## config.mk

```make
export PLATFORM = ihp-sg13g2
export DESIGN_NAME = disp_mux_ctrl_flat
export DESIGN_NICKNAME = d
export VERILOG_FILES = /design/src/rtl/disp_pkg.sv /design/src/rtl/disp_mux_ctrl_if.sv /design/src/rtl/seg7_hex_decoder.sv /design/src/rtl/disp_mux_ctrl.sv /design/src/flat_wrapper.sv
export SDC_FILE = /design/constraint.sdc
export NUM_CORES = 1
export LEC_CHECK = 0
export ABC_AREA = 1
export ABC_CLOCK_PERIOD_IN_PS = 3100
export BUFFER_PORTS_ARGS = -buffer_cell sg13g2_buf_2
export CORE_MARGIN = 20
export CORE_UTILIZATION = 35
export CTS_BUF_LIST = sg13g2_buf_8
export DETAILED_ROUTE_END_ITERATION = 8
export PLACE_DENSITY_LB_ADDON = 0.12
export SYNTH_ARGS = -nofsm -noshare
export SYNTH_HDL_FRONTEND = slang
export SYNTH_SLANG_ARGS = --single-unit
```

## constraint.sdc

```tcl
create_clock -name clk -period 3.1 [get_ports clk]
set_input_delay 0.31 -clock clk [delete_from_list [all_inputs] [get_ports clk]]
set_output_delay 0.31 -clock clk [all_outputs]
set_load 0.05 [all_outputs]
```

## src/rtl/disp_pkg.sv

```systemverilog
// Shared constants for the 7-segment display controller: segment bit
// positions, the all-off pattern and the active-high hex glyph table.
package disp_pkg;

  localparam int SEG_A = 0;
  localparam int SEG_B = 1;
  localparam int SEG_C = 2;
  localparam int SEG_D = 3;
  localparam int SEG_E = 4;
  localparam int SEG_F = 5;
  localparam int SEG_G = 6;

  typedef logic [6:0] seg_t;

  localparam seg_t SEG_OFF = 7'b0000000;

  // Patterns are {G,F,E,D,C,B,A}, indexed by nibble value
  localparam seg_t HEX_SEG [16] = '{
    7'b0111111, 7'b0000110, 7'b1011011, 7'b1001111,
    7'b1100110, 7'b1101101, 7'b1111101, 7'b0000111,
    7'b1111111, 7'b1101111, 7'b1110111, 7'b1111100,
    7'b0111001, 7'b1011110, 7'b1111001, 7'b1110001
  };

endpackage

```

## src/rtl/disp_mux_ctrl_if.sv

```systemverilog
// Datapath-side bus of the display controller: data/control in, pins and status out.
// DISP_BLINK_EN adds the per-digit blink_mask input.
interface disp_mux_ctrl_if #(
  parameter int NUM_DIGITS = 4
);
  import disp_pkg::*;

  logic [4*NUM_DIGITS-1:0] data;
  logic [NUM_DIGITS-1:0]   dp;
  logic                    load;
  logic                    blank_lz;
  logic [2:0]              bright;
`ifdef DISP_BLINK_EN
  logic [NUM_DIGITS-1:0]   blink_mask;
`endif
  seg_t                    seg;
  logic                    dp_out;
  logic [NUM_DIGITS-1:0]   an;
  logic                    frame_tick;
  logic                    pending;

`ifdef DISP_BLINK_EN
  modport master (output data, dp, load, blank_lz, bright, blink_mask,
                  input seg, dp_out, an, frame_tick, pending);
  modport slave  (input data, dp, load, blank_lz, bright, blink_mask,
                  output seg, dp_out, an, frame_tick, pending);
`else
  modport master (output data, dp, load, blank_lz, bright,
                  input seg, dp_out, an, frame_tick, pending);
  modport slave  (input data, dp, load, blank_lz, bright,
                  output seg, dp_out, an, frame_tick, pending);
`endif

endinterface

```

## src/rtl/seg7_hex_decoder.sv

```systemverilog
// Combinational hex nibble to active-high 7-segment pattern.
module seg7_hex_decoder
  import disp_pkg::*;
(
  input  logic [3:0] nibble,
  output seg_t       pattern
);

  assign pattern = HEX_SEG[nibble];

endmodule

```

## src/rtl/disp_mux_ctrl.sv

```systemverilog
// Time-multiplexed 7-segment controller with frame-synchronous double buffering,
// leading-zero blanking and PWM dimming. DISP_BLINK_EN enables per-digit blinking.
module disp_mux_ctrl
  import disp_pkg::*;
#(
  parameter int NUM_DIGITS       = 4,
  parameter int DIVIDER          = 100000,
  parameter int ANODE_ACTIVE_LOW = 1,
  parameter int SEG_ACTIVE_LOW   = 0
`ifdef DISP_BLINK_EN
  ,
  parameter int BLINK_FRAMES     = 64
`endif
) (
  input  logic            clk,
  input  logic            rst,
  disp_mux_ctrl_if.slave  bus
);

  localparam int CW = (DIVIDER > 1) ? $clog2(DIVIDER) : 1;
  localparam int SW = (NUM_DIGITS > 1) ? $clog2(NUM_DIGITS) : 1;
  localparam logic [CW-1:0]         CNT_MAX  = CW'(DIVIDER - 1);
  localparam logic [SW-1:0]         SEL_MAX  = SW'(NUM_DIGITS - 1);
  localparam logic [NUM_DIGITS-1:0] AN_OFF   = (ANODE_ACTIVE_LOW != 0) ? '1 : '0;
  localparam seg_t                  SEG_DARK = (SEG_ACTIVE_LOW != 0) ? ~SEG_OFF : SEG_OFF;
  localparam logic                  DP_DARK  = (SEG_ACTIVE_LOW != 0);

  logic [CW-1:0]           count;
  logic [SW-1:0]           sel;
  logic [4*NUM_DIGITS-1:0] stage_data, act_data;
  logic [NUM_DIGITS-1:0]   stage_dp, act_dp;
  logic                    pending_q;
  logic                    frame_end;
  logic [NUM_DIGITS-1:0]   lz_blank;
  logic                    lz_lead;
  logic [31:0]             duty;
  logic                    digit_on;
  logic                    blink_off;
  logic [3:0]              nibble;
  seg_t                    pattern;
  seg_t                    seg_q;
  logic                    dp_q;
  logic [NUM_DIGITS-1:0]   an_q;

  assign frame_end = (count == CNT_MAX) && (sel == SEL_MAX);

  always_ff @(posedge clk) begin
    if (rst) begin
      count <= '0;
      sel   <= '0;
    end else if (count == CNT_MAX) begin
      count <= '0;
      sel   <= (sel == SEL_MAX) ? '0 : sel + 1'b1;
    end else begin
      count <= count + 1'b1;
    end
  end

  // A load in the commit cycle lands in staging after the old contents move to active
  always_ff @(posedge clk) begin
    if (rst) begin
      stage_data <= '0;
      stage_dp   <= '0;
      act_data   <= '0;
      act_dp     <= '0;
      pending_q  <= 1'b0;
    end else begin
      if (frame_end && pending_q) begin
        act_data  <= stage_data;
        act_dp    <= stage_dp;
        pending_q <= 1'b0;
      end
      if (bus.load) begin
        stage_data <= bus.data;
        stage_dp   <= bus.dp;
        pending_q  <= 1'b1;
      end
    end
  end

  always_comb begin
    lz_lead  = 1'b1;
    lz_blank = '0;
    for (int i = NUM_DIGITS - 1; i >= 0; i--) begin
      lz_lead     = lz_lead && (act_data[4*i +: 4] == 4'h0) && !act_dp[i];
      lz_blank[i] = bus.blank_lz && lz_lead && (i != 0);
    end
  end

`ifdef DISP_BLINK_EN
  logic [31:0] frame_cnt;
  logic        blink_phase;

  always_ff @(posedge clk) begin
    if (rst) begin
      frame_cnt   <= '0;
      blink_phase <= 1'b0;
    end else if (frame_end) begin
      if (frame_cnt == 32'(BLINK_FRAMES - 1)) begin
        frame_cnt   <= '0;
        blink_phase <= ~blink_phase;
      end else begin
        frame_cnt <= frame_cnt + 32'd1;
      end
    end
  end

  assign blink_off = blink_phase && bus.blink_mask[sel];
`else
  assign blink_off = 1'b0;
`endif

  assign duty     = (32'(bus.bright) + 32'd1) * 32'(DIVIDER / 8);
  assign nibble   = act_data[4*sel +: 4];
  assign digit_on = (32'(count) < duty) && !lz_blank[sel] && !blink_off;

  seg7_hex_decoder u_dec (
    .nibble  (nibble),
    .pattern (pattern)
  );

  // XOR against the dark constants applies pin polarity in one place
  always_ff @(posedge clk) begin
    if (rst || !digit_on) begin
      an_q  <= AN_OFF;
      seg_q <= SEG_DARK;
      dp_q  <= DP_DARK;
    end else begin
      an_q  <= AN_OFF ^ (NUM_DIGITS'(1) << sel);
      seg_q <= pattern ^ SEG_DARK;
      dp_q  <= act_dp[sel] ^ DP_DARK;
    end
  end

  assign bus.seg        = seg_q;
  assign bus.dp_out     = dp_q;
  assign bus.an         = an_q;
  assign bus.frame_tick = frame_end;
  assign bus.pending    = pending_q;

endmodule
```

## src/flat_wrapper.sv

```systemverilog
// flat-port wrapper written by rule: the top's interface ports become plain ports
module disp_mux_ctrl_flat import disp_pkg::*;
#(
  parameter int NUM_DIGITS       = 4,
  parameter int DIVIDER          = 100000,
  parameter int ANODE_ACTIVE_LOW = 1,
  parameter int SEG_ACTIVE_LOW   = 0

)
  (clk, rst, bus_data, bus_dp, bus_load, bus_blank_lz, bus_bright, bus_seg, bus_dp_out, bus_an, bus_frame_tick, bus_pending);
  disp_mux_ctrl_if #(.NUM_DIGITS(NUM_DIGITS)) bus_i ();
  input  logic clk;
  input  logic rst;
  input wire logic [$bits(bus_i.data)-1:0] bus_data;
  input wire logic [$bits(bus_i.dp)-1:0] bus_dp;
  input wire logic [$bits(bus_i.load)-1:0] bus_load;
  input wire logic [$bits(bus_i.blank_lz)-1:0] bus_blank_lz;
  input wire logic [$bits(bus_i.bright)-1:0] bus_bright;
  output wire logic [$bits(bus_i.seg)-1:0] bus_seg;
  output wire logic [$bits(bus_i.dp_out)-1:0] bus_dp_out;
  output wire logic [$bits(bus_i.an)-1:0] bus_an;
  output wire logic [$bits(bus_i.frame_tick)-1:0] bus_frame_tick;
  output wire logic [$bits(bus_i.pending)-1:0] bus_pending;
  assign bus_i.data = bus_data;
  assign bus_i.dp = bus_dp;
  assign bus_i.load = bus_load;
  assign bus_i.blank_lz = bus_blank_lz;
  assign bus_i.bright = bus_bright;
  assign bus_seg = bus_i.seg;
  assign bus_dp_out = bus_i.dp_out;
  assign bus_an = bus_i.an;
  assign bus_frame_tick = bus_i.frame_tick;
  assign bus_pending = bus_i.pending;
  disp_mux_ctrl #(.NUM_DIGITS(NUM_DIGITS), .DIVIDER(DIVIDER), .ANODE_ACTIVE_LOW(ANODE_ACTIVE_LOW), .SEG_ACTIVE_LOW(SEG_ACTIVE_LOW)) u_core (.clk(clk), .rst(rst), .bus(bus_i));
endmodule
```

==> impl_metrics.yaml, run 1 <==
run_status:
  outcome: "finished, violations left"
  violations: "fanout limit"
placement:
  io_buffers: 40
  hpwl_um: 8930
  place_congestion: 0.489
  place_ws_ns: 1.19
routing:
  totalWireLength_um: 11300
  wl_metal4_um: 81
  top_layer: "Metal4"
  metal2Wirelength_um: 6070
  first_pass_iters: 4
  detail-route-antenna-nets: 0
  vias: 3036
  post-route-drc-count: 0
  wl_metal3_um: 5120
  via_per_inst: 5.28
  wl_per_cell_um: 19.6
  drt_iter0_markers: 91
die:
  initial_core_util_pct: 36.1
  fp.dieH_um: 176
  row_count: 35
  die_x_um: 176
  fp.coreArea_um2: 17900
  tap-cell-count: 0
  ios: 41
  dieArea_um2: 31000
setup_path:
  rr_worst_depth: 12
  r2r_start: "u_core.count[9]$_SDFF_PP0_"
  r2r_slack_ns: 1.23
  cp-start-kind: "register"
  cp.arrival_ns: 1.97
  end_kind: "register"
  r2r-end: "u_core.act_data[2]$_SDFFE_PP0P_"
  path_max_fanout: 8
  cp.required_ns: 3.20
  criticalPathCategory: "reg -> reg"
timing:
  timing.hold.ws_ns: 0.289
  setup_ws_ns: 1.23
  rsz0062_at_grt: "false"
  fin_skew_ns: 0.00473
  slew_viol_final: 0
  setup_viol: 0
  tns_ns: 0
  timing.fmax_ghz: 0.536
  post-route-min-period_ns: 1.87
  relSlewSlack_pct: 87.6
  worst_pin_slew_ns: 0.310
  hold_viol_final: 0
  drv_fanout: 1
  period_share_pct: 60.2
cells_and_area:
  layout_common_cells: "inv_1 (76), dfrbpq_1 (72), tiehi (72)"
  multi_input_area_um2: 2440
  drive_gt1_share_pct: 12.9
  nFillCells: 1141
  synthToLayoutAreaGrowth_pct: 20.8
  fin_nets: 596
  diodes: 0
  final_common_cell: "inv_1"
  seqCellArea_um2: 3530
hold_path:
  holdPathStages: 2
  whs_endpoint: "u_core.stage_data[0]$_SDFFE_PP0P_"
  min-delay-start: "u_core.stage_data[0]$_SDFFE_PP0P_"
  hold_path.class: "reg -> reg"
grt:
  track_usage_pct: 5.20
  grt_pass1_vias: 3088
  grt_pass1_wl_um: 18200
  grt_max_degree: 17
  globalRouteOverflowTotal: 0
  antenna_found_initial: 0
flow_run:
  maxCapViolations: 0
logic_synthesis:
  yosys_warnings: 1
  synth_top_area_cell: "dfrbpq_1"
  synth-seq-cells: 72
  syn_area_um2: 6470
  synth.top_cell.area_share_pct: 54.5
  yosys.cell_types.count: 24
  synthCells: 435
  ys_seq_area_share_pct: 54.5
  synthTopCellsByArea: "dfrbpq_1 (55%), a21oi_1 (7.0%), o21ai_1 (6.6%)"
  syn_area_per_cell_um2: 14.9
power:
  leakage_nw: 654
  peakVddDrop_v: 0.00302
  pwr_density_cell_nw_per_um2: 259
cts:
  cts-root-buf: "buf_8"
  cts.sinks: 72
  path_clk_slew_ns: 0.03
  htree_levels: 4
  cts_tree: "built"
  cts_setup_buffers: 0
  cts_buffers: 17
  cts_resized: 0
  cts_buffer_depth: 2
  cts_hold_buf: 0
  clk_latency_ns: 0.22
[critical path, stage by stage (launching register included)]
cell and delay [ns]:
dfrbpq_1 0.21, inv_1 0.06, nor4_1 0.18, nand3_1 0.13, nor2_1 0.12, inv_1 0.07, nor2_1 0.12, and2_1 0.18
buf_1 0.17, buf_1 0.16, buf_1 0.18, o21ai_1 0.09, a21oi_1 0.07
[cell usage after synthesis, drive strengths merged]
master and number:
and2 2, xnor2 1, inv 69, a21oi 50, and3 1, nand3b 3
nor3 22, nand4 1, nor2b 9, nand2 51, dfrbpq 72, a22oi 13
o21ai 47, nand3 11, tiehi 1, nor2 58, nand2b 1, nor4 7
buf 16
[logic make-up after synthesis]
group | Yosys count | share of synthesized area [%]
compound gates | 110 | 15.8
xor+xnor | 1 | 0.224
buf+inv | 85 | 7.71
flops | 72 | 54.5
other cells | 1 | 0.112
simple gates | 166 | 21.7
[state kept, by name, indices dropped and copies added (netlist names)]
register,count
u_core.stage_dp,4
u_core.bus.seg,7
u_core.bus.dp_out,1
u_core.act_dp,4
u_core.bus.pending,1
u_core.sel,2
u_core.bus.an,4
u_core.act_data,16
u_core.stage_data,16
u_core.count,17
[per-layer routing]
metal   GRT usage [%]  vias up
Metal3           8.73       24
Metal2           12.5     1331
Metal4              0        0
Metal1              -     1681
Metal5              0        -
[worst max-delay path by stage]
stage	from	end	slack, ns	cells past startpoint
global placement	bus_bright[0]	u_core.bus.seg[3]$_SDFF_PP0_	1.21	14
floorplan	u_core.count[0]$_SDFF_PP0_	u_core.act_data[0]$_SDFFE_PP0P_	1.45	13
finish	u_core.count[9]$_SDFF_PP0_	u_core.act_data[2]$_SDFFE_PP0P_	1.23	12
CTS	u_core.count[9]$_SDFF_PP0_	u_core.act_data[2]$_SDFFE_PP0P_	1.21	12
detailed placement	bus_bright[0]	u_core.bus.seg[0]$_SDFF_PP0_	1.19	14
global route	u_core.count[9]$_SDFF_PP0_	u_core.act_data[2]$_SDFFE_PP0P_	0.94	12
[where the power goes]
group          internal, mW  total (mW)  switching, mW
Sequential             1.28        1.28        0.00458
Combinational        0.0272      0.0897         0.0624
Clock                 0.406       0.657          0.250
Total                  1.71        2.03          0.317
[per-stage QoR]
stage | power (mW) | util (%) | instance area (um^2) | cells
after floorplan | 1.35 | - | 6990 | 506
after global placement | 1.38 | 41.2 | 7370 | 550
after detailed placement | 1.38 | 41.2 | 7370 | 550
after CTS | 2.05 | 43.7 | 7820 | 575
after global routing | 2.10 | 43.7 | 7820 | 575
final | 2.03 | 43.7 | 7820 | 575
[layout make-up]
cell class	instances	area share (%)
sequential	72	45.1
clock buffer	17	5.13
timing repair buffer	60	6.50
multi-input combinational	277	31.2
tie	72	6.68
clock inverter	8	0.557
inverter	69	4.83
Power figures use the tool's default switching activity.
==> run 2, diff against run 1 <==
--- a/config.mk
+++ b/config.mk
@@ -6,7 +6,7 @@
 export NUM_CORES = 1
 export LEC_CHECK = 0
 export ABC_AREA = 1
-export ABC_CLOCK_PERIOD_IN_PS = 3100
+export ABC_CLOCK_PERIOD_IN_PS = 1750
 export BUFFER_PORTS_ARGS = -buffer_cell sg13g2_buf_2
 export CORE_MARGIN = 20
 export CORE_UTILIZATION = 35
==> constraint.sdc (replaced) <==
create_clock -name clk -period 1.75 [get_ports clk]
set_input_delay 0.175 -clock clk [delete_from_list [all_inputs] [get_ports clk]]
set_output_delay 0.175 -clock clk [all_outputs]
set_load 0.05 [all_outputs]
==> run 2 against run 1 <==
Compared with the run above: the flow still finishes with violations (fanout limit); via count grew 2.8%; cell area grew 3.7%; sequential share of layout area shrank 1.6 points; highest routed layer unchanged; maximum frequency grew 14%; flip-flop and latch count is the same; core utilization grew 1.6 points.
==> impl_metrics.yaml, run 2 (synthesis gave the netlist of run 1 again) <==
run_status:
  outcome: "finished, violations left"
  violations: "fanout limit"
routing:
  vias: 3122
  wl_metal4_um: 36
  drt_iter0_markers: 73
  wl_per_cell_um: 19.1
  first_pass_iters: 4
  totalWireLength_um: 11700
  metal2Wirelength_um: 6400
  via_per_inst: 5.10
  detail-route-antenna-nets: 0
  wl_metal3_um: 5260
  post-route-drc-count: 0
cts:
  cts_buffers: 17
  cts_tree: "built"
  htree_levels: 4
  cts_buffer_depth: 2
  cts-root-buf: "buf_8"
  clk_latency_ns: 0.23
  path_clk_slew_ns: 0.03
  cts.sinks: 72
  cts_hold_buf: 0
die:
  row_count: 35
  fp.dieH_um: 176
  die_x_um: 176
  initial_core_util_pct: 36.1
  dieArea_um2: 31000
  ios: 41
  tap-cell-count: 0
  fp.coreArea_um2: 17900
power:
  leakage_nw: 635
  totalPowerFinal_mw: 3.62
  pwr_density_cell_nw_per_um2: 446
  peakVddDrop_v: 0.00522
flow_run:
  maxCapViolations: 0
setup_path:
  end_kind: "register"
  criticalPathCategory: "reg -> reg"
  cp.required_ns: 1.86
  cp-start-kind: "register"
  cp.arrival_ns: 1.74
  path_max_fanout: 4
timing:
  hold_viol_final: 0
  fin_skew_ns: 0.00678
  slew_viol_final: 0
  drv_fanout: 1
  timing.hold.ws_ns: 0.147
  tns_ns: 0
  worst_pin_slew_ns: 0.293
  period_share_pct: 93.4
  post-route-min-period_ns: 1.63
  timing.fmax_ghz: 0.612
  relSlewSlack_pct: 88.3
  rsz0062_at_grt: "true"
  setup_viol: 0
placement:
  hpwl_um: 8870
  io_buffers: 40
  place_congestion: 0.492
cells_and_area:
  diodes: 0
  layout_common_cells: "inv_1 (76), tiehi (72), dfrbpq_1 (70)"
  synthToLayoutAreaGrowth_pct: 25.3
  largest_reg_flops: 17
  fin_nets: 633
  final_common_cell: "inv_1"
  drive_gt1_share_pct: 12.9
  largestRegisters: "u_core.count: 17 flops, u_core.act_data: 16 flops, u_core.stage_data: 16 flops"
  max_flop_register: "u_core.count"
grt:
  antenna_found_initial: 0
  grt_pass1_vias: 3155
  grt_pass1_wl_um: 18600
  globalRouteOverflowTotal: 0
  grt_max_degree: 17
  track_usage_pct: 5.30
hold_path:
  hold_path.class: "in -> reg"
==> run 2: final timing paths <==
path | start | end | slack [ns] | cells past startpoint
setup / recovery | u_core.count[1]$_SDFF_PP0_ | u_core.count[16]$_SDFF_PP0_ | 0.12 | 16
hold / removal | bus_data[9] | u_core.stage_data[9]$_SDFFE_PP0P_ | 0.15 | 3
setup reg to reg | u_core.count[1]$_SDFF_PP0_ | u_core.count[16]$_SDFF_PP0_ | 0.12 | 16
hold reg to reg | u_core.stage_data[0]$_SDFFE_PP0P_ | u_core.act_data[0]$_SDFFE_PP0P_ | 0.29 | 2
==> run 2: power by group <==
group          internal (mW)  switching (mW)
Combinational         0.0593           0.117
Sequential              2.26         0.00762
Clock                  0.719           0.454
Total                   3.04           0.578
==> run 2: area by class of cell <==
type	instances	area, um^2
inverters	69	377
fillers	1158	9800
clock buffers	17	401
multi-input cells	277	2450
flip-flops and latches	72	3530
tie cells	72	523
repair buffers	97	778
clock inverters	8	43.5
==> run 2: critical path, stage by stage, from the launching register on <==
cell and delay [ns]:
dfrbpq_2 0.19, nand2_2 0.06, nor2_2 0.09, nand2_2 0.07
nor2_2 0.09, nand2_2 0.07, nor2_2 0.09, nand2_2 0.07
nor2_2 0.09, nand2_2 0.07, nor2_2 0.09, nand2_2 0.09
nor4_2 0.21, inv_2 0.06, nor2_2 0.08, nor2_2 0.05
nor2_2 0.04
==> run 2: timing repair <==
item | in CTS | in global routing
endpoints found under the setup margin | 0 | 15
setup buffers | 0 | 30
resized for setup | 0 | 4
==> run 2: metrics by stage <==
stage	worst slack (ns)	std cells	utilization, %	instance area, um^2
floorplan	0.0973	506	-	6990
global placement	0.121	557	41.5	7430
global route	-0.0244	612	45.3	8110
detailed placement	0.0688	557	41.5	7430
finish	0.116	612	45.3	8110
CTS	0.0689	582	44.0	7870
==> run 2: metal layers <==
layer / share of wire [%] / GRT usage, % / vias up
Metal2: 55 / 13.4 / 1353
Metal1: - / - / 1763
Metal4: 0.31 / 0 / 0
Metal5: 0 / 0 / -
Metal3: 45 / 8.38 / 6
==> run 3, diff against run 2 <==
--- a/config.mk
+++ b/config.mk
@@ -6,7 +6,7 @@
 export NUM_CORES = 1
 export LEC_CHECK = 0
 export ABC_AREA = 1
-export ABC_CLOCK_PERIOD_IN_PS = 1750
+export ABC_CLOCK_PERIOD_IN_PS = 1500
 export BUFFER_PORTS_ARGS = -buffer_cell sg13g2_buf_2
 export CORE_MARGIN = 20
 export CORE_UTILIZATION = 35
==> constraint.sdc (replaced) <==
create_clock -name clk -period 1.5 [get_ports clk]
set_input_delay 0.15 -clock clk [delete_from_list [all_inputs] [get_ports clk]]
set_output_delay 0.15 -clock clk [all_outputs]
set_load 0.05 [all_outputs]
==> run 3 against run 2 <==
Compared with the run above: the flow still finishes with violations (fanout limit); worst setup slack got worse by 0.046 ns; cell area increased by 4.7%; clock power increased by 17%; combinational power increased by 9%; routed wire length increased by 2.3%; clock-buffer cell count unchanged; largest cell class unchanged; highest routed layer is now Metal5.
==> impl_metrics.yaml, run 3 (synthesis gave the netlist of run 1 again) <==
die:
  tap-cell-count: 0
  dieArea_um2: 31000
  die_x_um: 176
  fp.coreArea_um2: 17900
  ios: 41
  row_count: 35
  initial_core_util_pct: 36.1
  fp.dieH_um: 176
power:
  peakVddDrop_v: 0.00558
  leakage_nw: 623
  pwr_density_cell_nw_per_um2: 496
setup_path:
  max_stage_delay_ns: 0.18
  r2r_slack_ns: 0.07
  crit_path_top_delay_cell: "dfrbpq_1"
  crit_chain: "nand2_2, nor2_2, nand2_2, nor2_2, nand2_2, nor2_2, nand2_2, nor2_2, nand2_2, nor2_2, nand2_2, nor4_2, inv_2, nor2_2, nor2_2, nor2_2"
  cp-start-kind: "register"
  cp.arrival_ns: 1.54
  criticalPathCategory: "reg -> reg"
  end_kind: "register"
  rr_worst_depth: 16
  path_common_cell: "nor2_2"
  cp.required_ns: 1.61
  path_max_fanout: 4
routing:
  drt_iter0_markers: 114
  wl_per_cell_um: 18.8
  first_pass_iters: 4
  vias: 3197
  totalWireLength_um: 12000
  detail-route-antenna-nets: 0
  post-route-drc-count: 0
  via_per_inst: 5.03
hold_path:
  hold_path.class: "in -> reg"
  holdPathStages: 3
timing:
  period_share_pct: 95.3
  fin_skew_ns: 0.00880
  relSlewSlack_pct: 90.8
  post-route-min-period_ns: 1.43
  worst_pin_slew_ns: 0.232
  timing.fmax_ghz: 0.699
  setup_ws_ns: 0.0703
  hold_viol_final: 0
  slew_viol_final: 0
  rsz0062_at_grt: "true"
  setup_viol: 0
  drv_fanout: 1
placement:
  place_congestion: 0.494
  place_ws_ns: -0.0353
  io_buffers: 40
  hpwl_um: 9260
  placed_cells: 576
grt:
  grt_pass1_wl_um: 19600
  track_usage_pct: 5.52
  grt_pass1_vias: 3369
  globalRouteOverflowTotal: 0
  grt_max_degree: 17
  antenna_found_initial: 0
cells_and_area:
  multi_input_area_um2: 2530
  drive_gt1_share_pct: 17.8
  final_common_cell: "tiehi"
  finalNonFillerCells: 635
  nFillCells: 1119
  synthToLayoutAreaGrowth_pct: 31.1
  seqCellArea_um2: 3530
  layout_common_cells: "tiehi (72), inv_1 (71), dfrbpq_1 (69)"
  largest_reg_flops: 17
  fin_nets: 656
  largestRegisters: "u_core.count: 17 flops, u_core.act_data: 16 flops, u_core.stage_data: 16 flops"
  diodes: 0
  max_flop_register: "u_core.count"
cts:
  cts_buffers: 17
  cts_buffer_depth: 2
  cts.sinks: 72
  htree_levels: 4
  cts_tree: "built"
  path_clk_slew_ns: 0.03
  clk_latency_ns: 0.23
  cts-root-buf: "buf_8"
run_status:
  outcome: "finished, violations left"
  violations: "fanout limit"
flow_run:
  maxCapViolations: 0
==> run 3: changes by cell type in the layout (fill, tap and decap cells not counted), moves of 4 or more <==
| cell | delta |
|---|---|
| buf_1 | +11 |
| buf_8 | +7 |
| nor2_1 | -4 |
| nor2_2 | +4 |
| nor3_1 | -6 |
| inv_2 | +5 |
| inv_1 | -5 |
| nor3_2 | +6 |
| buf_2 | +4 |
==> run 3: cell type report <==
cell class                      count  share of cell area (%)
Inverter                           69                    4.55
Tie cell                           72                    6.16
Clock inverter                      8                   0.513
Multi-Input combinational cell    277                    29.8
Sequential cell                    72                    41.6
Clock buffer                       17                    4.73
Timing Repair Buffer              120                    12.7
==> run 3: final timing paths <==
path	endpoint	startpoint
worst max register to register	u_core.count[16]$_SDFF_PP0_	u_core.count[1]$_SDFF_PP0_
worst min register to register	u_core.act_dp[2]$_SDFFE_PP0P_	u_core.stage_dp[2]$_SDFFE_PP0P_
worst min-delay path	u_core.stage_data[5]$_SDFFE_PP0P_	bus_data[5]
worst max-delay path	u_core.count[16]$_SDFF_PP0_	u_core.count[1]$_SDFF_PP0_
==> run 3: critical path: cells and delay by family (launching register included) <==
family / cells / cell delay [ns]
AND/OR/NAND/NOR: 15 / 1.08
buffers and inverters: 1 / 0.06
flip-flops: 1 / 0.18
==> run 3: metal layers <==
metal | wire (um) | up-vias | GRT usage (%)
Metal3 | 5290 | 43 | 8.70
Metal1 | - | 1802 | -
Metal2 | 6510 | 1350 | 13.9
Metal5 | 5 | - | 0
Metal4 | 163 | 2 | 0.0440
==> run 3: what timing repair did <==
action,4_1_cts,5_1_grt
endpoints found under the setup margin,5,42
resized for setup,5,39
hold buffers,0,0
hold endpoints to repair,0,0
pin swaps,7,14
setup buffers,30,12
==> run 3: stage by stage <==
step / TNS, ns / area, um^2 / hold slack [ns] / power, mW / utilization, %
after floorplan: 0 / 6990 / 0.259 / 2.79 / -
after global placement: -0.0383 / 7580 / 0.273 / 2.85 / 42.3
after detailed placement: -0.0840 / 7580 / 0.278 / 2.86 / 42.3
after CTS: -0.0201 / 8260 / 0.111 / 4.25 / 46.1
after global routing: -0.0987 / 8490 / 0.103 / 4.36 / 47.4
final: 0 / 8490 / 0.125 / 4.21 / 47.4
==> run 3: where the power goes <==
group	switching, mW	internal, mW
sequential	0.00894	2.64
combinational	0.131	0.0614
clock	0.529	0.839
total	0.668	3.54
